$ cat config.mk
export PLATFORM = ihp-sg13g2
export DESIGN_NAME = fwd_hazard_unit
export DESIGN_NICKNAME = d
export VERILOG_FILES = /design/src/rtl/fwd_hazard_unit.sv
export SDC_FILE = /design/constraint.sdc
export NUM_CORES = 1
export LEC_CHECK = 0
export ABC_AREA = 1
export BUFFER_PORTS_ARGS = -buffer_cell sg13g2_buf_2
export CAP_MARGIN = 20
export CELL_PAD_IN_SITES_DETAIL_PLACEMENT = 1
export CELL_PAD_IN_SITES_GLOBAL_PLACEMENT = 2
export CORE_MARGIN = 17
export CORE_UTILIZATION = 38
export DETAILED_ROUTE_END_ITERATION = 8
export PLACE_DENSITY_LB_ADDON = 0.15
export SLEW_MARGIN = 20
export SYNTH_ARGS = -nofsm -noshare
export SYNTH_HDL_FRONTEND = slang
export SYNTH_SLANG_ARGS = --single-unit
$ cat constraint.sdc
create_clock -name clk -period 4.6 [get_ports clk]
set_input_delay 0.92 -clock clk [delete_from_list [all_inputs] [get_ports clk]]
set_output_delay 0.92 -clock clk [all_outputs]
set_load 0.02 [all_outputs]
$ cat src/rtl/fwd_hazard_unit.sv
// fwd_hazard_unit: EX-stage operand bypass selection plus ID-stage stall
// generation for load-use, pending multi-cycle writebacks and mul/div
// occupancy. A per-register pending scoreboard and an outstanding-op counter
// track multi-cycle ops between issue and completion.
// Optional build macro: FWD_HAZARD_STATS_EN adds three 32-bit event counters.
module fwd_hazard_unit #(
    parameter int unsigned NUM_SRC  = 2,
    parameter int unsigned REG_AW   = 5,
    parameter int unsigned MC_DEPTH = 4
) (
    input  logic                             clk,
    input  logic                             rst,
    input  logic [NUM_SRC-1:0][REG_AW-1:0]   id_rs,
    input  logic [NUM_SRC-1:0]               id_rs_used,
    input  logic                             id_mc_issue,
    input  logic [REG_AW-1:0]                id_rd,
    input  logic [REG_AW-1:0]                id_ex_rd,
    input  logic                             id_ex_memread,
    input  logic [NUM_SRC-1:0][REG_AW-1:0]   ex_rs,
    input  logic [REG_AW-1:0]                ex_mem_rd,
    input  logic                             ex_mem_regwrite,
    input  logic [REG_AW-1:0]                mem_wb_rd,
    input  logic                             mem_wb_regwrite,
    input  logic                             mc_done,
    input  logic [REG_AW-1:0]                mc_done_rd,
    output logic [NUM_SRC-1:0][1:0]          fw_sel,
    output logic                             stall,
    output logic                             mc_busy
`ifdef FWD_HAZARD_STATS_EN
    ,
    output logic [31:0]                      stat_stall_cyc,
    output logic [31:0]                      stat_fwd_cnt,
    output logic [31:0]                      stat_mc_fwd_cnt
`endif
);

    localparam int unsigned NUM_REGS = 1 << REG_AW;
    localparam int unsigned CNT_W    = $clog2(MC_DEPTH + 1);

    localparam logic [1:0] SEL_RF  = 2'b00;
    localparam logic [1:0] SEL_WB  = 2'b01;
    localparam logic [1:0] SEL_MEM = 2'b10;
    localparam logic [1:0] SEL_MC  = 2'b11;

    logic [NUM_REGS-1:0] pending;
    logic [NUM_REGS-1:0] pending_nxt;
    logic [CNT_W-1:0]    mc_cnt;
    logic [CNT_W-1:0]    mc_cnt_nxt;

    logic load_use_c;
    logic pend_haz_c;
    logic waw_c;
    logic ovf_c;
    logic acc_issue_c;
    logic cnt_dec_c;

    // Per-operand bypass select; youngest producer wins, x0 never forwards
    always_comb begin
        for (int unsigned i = 0; i < NUM_SRC; i++) begin
            fw_sel[i] = SEL_RF;
            if (ex_rs[i] != '0) begin
                if (ex_mem_regwrite && (ex_mem_rd == ex_rs[i])) begin
                    fw_sel[i] = SEL_MEM;
                end else if (mc_done && (mc_done_rd == ex_rs[i])) begin
                    fw_sel[i] = SEL_MC;
                end else if (mem_wb_regwrite && (mem_wb_rd == ex_rs[i])) begin
                    fw_sel[i] = SEL_WB;
                end
            end
        end
    end

    // Operand-driven stall terms: load-use and reads of pending registers
    always_comb begin
        load_use_c = 1'b0;
        pend_haz_c = 1'b0;
        for (int unsigned i = 0; i < NUM_SRC; i++) begin
            if (id_rs_used[i]) begin
                if (id_ex_memread && (id_ex_rd != '0) && (id_ex_rd == id_rs[i])) begin
                    load_use_c = 1'b1;
                end
                if ((id_rs[i] != '0) && pending[id_rs[i]]
                    && !(mc_done && (mc_done_rd == id_rs[i]))) begin
                    pend_haz_c = 1'b1;
                end
            end
        end
    end

    // Issue-driven stall terms and the combined stall
    always_comb begin
        waw_c       = id_mc_issue && (id_rd != '0) && pending[id_rd]
                      && !(mc_done && (mc_done_rd == id_rd));
        ovf_c       = id_mc_issue && mc_busy && !mc_done;
        stall       = load_use_c | pend_haz_c | waw_c | ovf_c;
        acc_issue_c = id_mc_issue & ~stall;
    end

    // Scoreboard next state: clear on completion, then set on accepted issue
    always_comb begin
        pending_nxt = pending;
        if (mc_done) begin
            pending_nxt[mc_done_rd] = 1'b0;
        end
        if (acc_issue_c && (id_rd != '0)) begin
            pending_nxt[id_rd] = 1'b1;
        end
        pending_nxt[0] = 1'b0;

        cnt_dec_c  = mc_done && (mc_cnt != '0);
        mc_cnt_nxt = mc_cnt;
        if (acc_issue_c && !cnt_dec_c) begin
            mc_cnt_nxt = mc_cnt + CNT_W'(1);
        end else if (!acc_issue_c && cnt_dec_c) begin
            mc_cnt_nxt = mc_cnt - CNT_W'(1);
        end
    end

    // Scoreboard and occupancy registers
    always_ff @(posedge clk or posedge rst) begin
        if (rst) begin
            pending <= '0;
            mc_cnt  <= '0;
            mc_busy <= 1'b0;
        end else begin
            pending <= pending_nxt;
            mc_cnt  <= mc_cnt_nxt;
            mc_busy <= (mc_cnt_nxt == CNT_W'(MC_DEPTH));
        end
    end

`ifdef FWD_HAZARD_STATS_EN
    logic any_fwd_c;
    logic any_mc_fwd_c;

    // Reduce the per-operand selects to per-cycle event flags
    always_comb begin
        any_fwd_c    = 1'b0;
        any_mc_fwd_c = 1'b0;
        for (int unsigned i = 0; i < NUM_SRC; i++) begin
            if (fw_sel[i] != SEL_RF) begin
                any_fwd_c = 1'b1;
            end
            if (fw_sel[i] == SEL_MC) begin
                any_mc_fwd_c = 1'b1;
            end
        end
    end

    // Wrapping event counters
    always_ff @(posedge clk or posedge rst) begin
        if (rst) begin
            stat_stall_cyc  <= '0;
            stat_fwd_cnt    <= '0;
            stat_mc_fwd_cnt <= '0;
        end else begin
            stat_stall_cyc  <= stat_stall_cyc  + 32'(stall);
            stat_fwd_cnt    <= stat_fwd_cnt    + 32'(any_fwd_c);
            stat_mc_fwd_cnt <= stat_mc_fwd_cnt + 32'(any_mc_fwd_c);
        end
    end
`endif

endmodule

==> flow_summary.ini, run 1 <==
[status]
status = finished, final reports clean

[power_and_ir_drop]
internal_power_w = 0.0007166
ir_worst_vdd_uv = 2805
swShare_pct = 33.23
pwr-share-seq_pct = 54.6
p_sw_w = 0.0003570
clock_power_share_pct = 14.8
powerDensity_nw_per_um2 = 145.3
p_leak_nw = 620.2
comb_power_share_pct = 30.6

[logic_synthesis]
synth_top_area_cell = dfrbpq_1
netlist_instances = 625
yosysSeqAreaShare_pct = 24.11
ys_warn_count = 1
synth_fp_nets = 679
synthTopCellsByArea = dfrbpq_1 (24%), nand2_1 (12%), o21ai_1 (11%)
synth_seq_cells = 35
syn_avg_cell_area_sq_um = 11.38
syn_area_sq_um = 7111
synth.distinct_cells = 29
synth_top_area_share_pct = 24.11

[sta]
worst_pin_slew_ns = 0.6183
fin_skew_ns = 0.006286
clock.fmax_ghz = 0.3094
drv_fanout = 0
fin_crit_sh_pct = 70.27
min_period_ns = 3.232
maxSlewHeadroom_pct = 75.34
setup-tns-final_ns = 0
grt_setup_unrepaired = no
setup_viol = 0
hold_viol = 0
slew_violations = 0

[routing]
ant_nets = 0
routed_via_density = 6.282
drt_iter0_drc = 275
drt_wl_total_microns = 21200
post_drt_wl_per_cell_microns = 30.77
dr.pass1.iters = 4
vias = 4328
drc = 0

[clock_network]
cts_repair_resize_count = 0
ctsHoldBuffers = 0
cts-root-buf = buf_4
cts_buffers = 9
cts.clk_slew.worst_paths_ns = 0.05
worstSkewPairLatency_ns = 0.23
cts_tree = done
cts_sinks = 35
cts_max_level = 3
clk_path_buf_depth = 2
postCtsSetupRepairBufs = 0

[floorplan]
fp-row-count = 35
die_area_sq_um = 29170
die_h_microns = 170.8
pin_count = 60
initial_core_util_pct = 39.43
core_area_sq_um = 18040
n_tap_cell = 0
die-width_microns = 170.8

[worst_hold_path]
worst_hold_path_type = reg -> reg

[setup_path]
crit_arrival_ns = 2.31
start_kind = input pin
crit_type = in -> out
cp-end-kind = primary output
crit_required_ns = 3.68
critPathMaxFanout = 8

[layout]
final_util_pct = 40.99
layout_common_cells = nand2_1 (116), o21ai_1 (83), inv_1 (79), nand3_1 (77), buf_2 (59)
multiInputGateArea_sq_um = 4298
mostFrequentLayoutCell = nand2_1
drive_gt1_share_pct = 16.84
nets = 740
layout.area.seq_sq_um = 1715
antenna_cells = 0
fillers = 1440
area_delta_synth_final_pct = 3.955

[placed_design]
dp_hpwl_microns = 17330
place_congestion = 0.5004
io_buffers = 59

[global_route]
grt_pass1_vias = 4643
grt.overflow.total = 0
antenna_found_initial = 0
track_usage_pct = 10.01
grt_pass1_wl_microns = 32640
grt_max_degree = 9

[job]
maxCapViolCount = 0
[critical path: stages]
cell,delay (ns)
buf_2,0.06
buf_1,0.22
buf_1,0.23
nor3_1,0.09
nor2_1,0.10
nand2_1,0.10
nand2_1,0.05
nand2_1,0.07
nor2_2,0.07
nand2_2,0.07
nand2_2,0.04
nand2_2,0.05
nor2_2,0.09
nand2_1,0.06
buf_2,0.10
[per-stage QoR]
| stage | instances | total power (W) | hold slack (ns) | area, sq um | setup slack, ns |
|---|---|---|---|---|---|
| 4_1_cts | 689 | 0.001074 | 0.2978 | 7392 | 1.395 |
| 6_report | 689 | 0.001074 | 0.3026 | 7392 | 1.368 |
| 3_5_place_dp | 675 | 0.0009156 | 0.2854 | 7234 | 1.413 |
| 5_1_grt | 689 | 0.001142 | 0.3119 | 7392 | 1.269 |
| 3_3_place_gp | 675 | 0.0009063 | 0.2829 | 7234 | 1.481 |
| 2_1_floorplan | 625 | 0.0008038 | 0.2700 | 7111 | 1.970 |
[Yosys cell counts]
cell type and count:
nand2_1 116, o21ai_1 83, nand3_1 77, inv_1 74, nor2_1 52, dfrbpq_1 35
a21oi_1 26, nand2_2 22, xor2_1 18, nor3_1 13, nor2_2 11, xnor2_1 11
buf_4 9, nor2b_1 9, a221oi_1 8, buf_2 8, nor4_1 8, buf_8 7
buf_1 6, inv_2 6, nand2b_1 6, nand4_1 5, buf_16 4, nor3_2 3
inv_4 2, inv_8 2, nor2b_2 2, and3_1 1, nand3b_1 1
[final timing paths]
check | from | endpoint | slack, ns | cells after the start
worst max register to register | pending[7] | pending[23] | 2.74 | 13
min in group asynchronous | rst | pending[16] | 1.04 | 2
worst max-delay path | id_rd[0] | stall | 1.37 | 15
max in group asynchronous | rst | pending[26] | 2.97 | 4
worst min-delay path | pending[27] | pending[27] | 0.30 | 2
worst min register to register | pending[27] | pending[27] | 0.30 | 2
[power by group through the flow]
stage | sequential [W] | combinational, W | clock [W]
2_1_floorplan | 0.000560 | 0.000244 | 0
3_3_place_gp | 0.000591 | 0.000316 | 0
3_5_place_dp | 0.000591 | 0.000325 | 0
4_1_cts | 0.000586 | 0.000327 | 0.000161
5_1_grt | 0.000596 | 0.000372 | 0.000174
6_report | 0.000586 | 0.000328 | 0.000160
[cell families after synthesis]
| kind of cell | count (synthesis) | synth area share (%) |
|---|---|---|
| AO/OA/AOI/OAI | 117 | 15.54 |
| XOR/XNOR | 29 | 5.920 |
| buffers and inverters | 118 | 15.44 |
| flip-flops | 35 | 24.11 |
| AND/OR/NAND/NOR | 326 | 38.99 |
[flip-flops by register name (all words and copies together) (netlist names)]
signal,cells
mc_busy,1
mc_cnt,3
pending,31
[layer usage]
layer   wire length (microns)  global-route usage [%]  up-vias  share of wire, %
Metal2                  11010                   24.52     2044                52
Metal4                    523                  0.1091        4               2.5
Metal5                     93                       0        -              0.44
Metal3                   9578                   16.28       98                45
Metal1                      -                       -     2182                 -
[final cells by class]
class                      count  share of cell area, %
multi-input combinational    472                  58.15
clock buffer                   9                  1.767
sequential                    35                  23.20
timing repair buffer          84                  9.696
inverter                      84                  6.824
clock inverter                 5                 0.3682
Power figures use the tool's default switching activity.
==> run 2: changes to the inputs <==
--- a/config.mk
+++ b/config.mk
@@ -11,7 +11,7 @@
 export CELL_PAD_IN_SITES_DETAIL_PLACEMENT = 1
 export CELL_PAD_IN_SITES_GLOBAL_PLACEMENT = 2
 export CORE_MARGIN = 17
-export CORE_UTILIZATION = 38
+export CORE_UTILIZATION = 32
 export DETAILED_ROUTE_END_ITERATION = 8
 export PLACE_DENSITY_LB_ADDON = 0.15
 export SLEW_MARGIN = 20
==> constraint.sdc (replaced) <==
create_clock -name clk -period 2.7 [get_ports clk]
set_input_delay 0.54 -clock clk [delete_from_list [all_inputs] [get_ports clk]]
set_output_delay 0.54 -clock clk [all_outputs]
set_load 0.02 [all_outputs]
==> run 2 against run 1 <==
- utilization down 5.9 points
- largest power group unchanged
- die area up 15%
- worst setup slack worse by 1.0 ns
- largest cell class unchanged
- highest routed layer unchanged
==> flow_summary.ini, run 2 (synthesized netlist as in run 1, its figures left out) <==
[worst_hold_path]
hold_depth = 2
worst_hold_path_type = reg -> reg
hp-start = pending[7]

[layout]
layout_common_cells = nand2_1 (116), o21ai_1 (83), inv_1 (79), nand3_1 (77), buf_2 (60)
drive_gt1_share_pct = 16.96
area_delta_synth_final_pct = 5.231
largest_reg_flops = 31
top_register = pending
antenna_cells = 0
mostFrequentLayoutCell = nand2_1
reg.largest.list = pending (31), mc_cnt (3), mc_busy (1)
nets = 741

[routing]
post_drt_wl_per_cell_microns = 32.00
top_layer = Metal5
drt_iter0_drc = 272
drt_wl_total_microns = 22080
vias = 4374
ant_nets = 0
dr.pass1.iters = 4
metal4_length_microns = 694
routed_via_density = 6.339
wl_metal2_microns = 11000
drc = 0
routed-wl-metal3_microns = 10360

[clock_network]
cts_max_level = 3
cts_buffers = 9
worstSkewPairLatency_ns = 0.18
ctsHoldBuffers = 0
cts_repair_resize_count = 0
cts_sinks = 35
cts.clk_slew.worst_paths_ns = 0.03
cts_tree = done
clk_path_buf_depth = 2
cts-root-buf = buf_8
postCtsSetupRepairBufs = 0

[sta]
drv_fanout = 0
worst_pin_slew_ns = 0.5910
fin_ws_ns = 0.3405
hold_viol = 0
fin_crit_sh_pct = 87.39
grt_setup_unrepaired = no
slew_violations = 0
clock.fmax_ghz = 0.4238
fin_skew_ns = 0.005306
min_period_ns = 2.359
setup-tns-final_ns = 0
maxSlewHeadroom_pct = 76.43
setup_viol = 0

[setup_path]
path_cells = buf_2, buf_1, inv_8, nand2_2, nor2_1, nor2_1, nand2_1, nand2_1, nand2_1, nor2_2, nand2_2, nand2_2, nand2_2, nor2_2, nand2_1, buf_2
rr_endpoint = mc_busy
start_kind = input pin
critPathMaxFanout = 8
crit_end = stall
crit_required_ns = 2.16
crit_type = in -> out
crit_arrival_ns = 1.82
r2r_cells = 17
critPathTopFamily = simple AND/OR/NAND/NOR gates
reg2reg_slack_ns = 0.98
rr_startpoint = pending[14]
crit_slowest_cell = buf_1
path_depth = 16
cp-end-kind = primary output
crit_buf_inv = 4
critPathLaunch = id_rd[1]
max_stage_delay_ns = 0.18

[floorplan]
pin_count = 60
n_tap_cell = 0
die_area_sq_um = 33510
die_h_microns = 183.1
core_area_sq_um = 21300
fp-row-count = 38
initial_core_util_pct = 33.38
die-width_microns = 183.1

[placed_design]
pre_cts_ws_ns = 0.3208
io_buffers = 59
place_congestion = 0.4946
dp_hpwl_microns = 18240

[global_route]
antenna_found_initial = 0
grt.overflow.total = 0
grt_pass1_wl_microns = 33900
grt_pass1_vias = 4740
track_usage_pct = 9.048
grt_max_degree = 9

[power_and_ir_drop]
ir_worst_vdd_uv = 9836
powerDensity_nw_per_um2 = 264.3
p_leak_nw = 818.6
p_total_w = 0.001978

[status]
status = finished, final reports clean

[job]
maxCapViolCount = 0
-- run 2: cell types whose count changed in the layout (fill, tap and decap cells not counted) --
| cell | previous run | this run |
|---|---|---|
| buf_2 | 59 | 60 |
| buf_4 | 9 | 0 |
| buf_8 | 0 | 9 |
-- run 2: worst min-delay path by stage --
stage | to | slack [ns]
after floorplan | pending[24] | 0.27
after global placement | pending[7] | 0.28
after detailed placement | pending[7] | 0.29
after CTS | pending[7] | 0.30
after global routing | pending[7] | 0.31
final | pending[7] | 0.30
-- run 2: area by class of cell --
class                   count  area (sq um)
clock buffers               9         212.3
flip-flops and latches     35          1715
inverters                  84         504.4
repair buffers             85         725.8
multi-input cells         472          4298
clock inverters             5         27.22
fillers                  1716         13820
-- run 2: per-stage QoR --
stage	util [%]	std cells	cell area [sq um]	hold slack, ns
2_1_floorplan	-	625	7111	0.2700
4_1_cts	35.12	690	7483	0.2964
3_5_place_dp	34.00	676	7243	0.2878
5_1_grt	35.12	690	7483	0.3098
6_report	35.12	690	7483	0.3038
3_3_place_gp	34.00	676	7243	0.2813
-- run 2: metal layers --
metal	vias up	track usage, %
Metal1	2191	-
Metal2	2103	21.40
Metal5	-	0
Metal4	2	0.5744
Metal3	78	14.96
-- run 2: worst register-to-register path: stages, from the launching register on --
cell and delay, ns:
dfrbpq_1 0.19, inv_1 0.12, nor2_1 0.07, nor2_1 0.09, nand2_1 0.10, nand2_1 0.05
nand2_1 0.06, nor2_2 0.07, nand2_2 0.07, nand2_2 0.05, nand2_2 0.05, nor2_2 0.08
nand3_1 0.19, nand2_2 0.10, nand3_1 0.10, nand2_2 0.06, nand3_1 0.10, nor2b_2 0.05
-- run 2: power breakdown --
group,total [W],switching [W],internal (W)
registers,0.000995,0.0000982,0.000897
logic,0.000565,0.000365,0.000199
clock network,0.000418,0.000167,0.000250
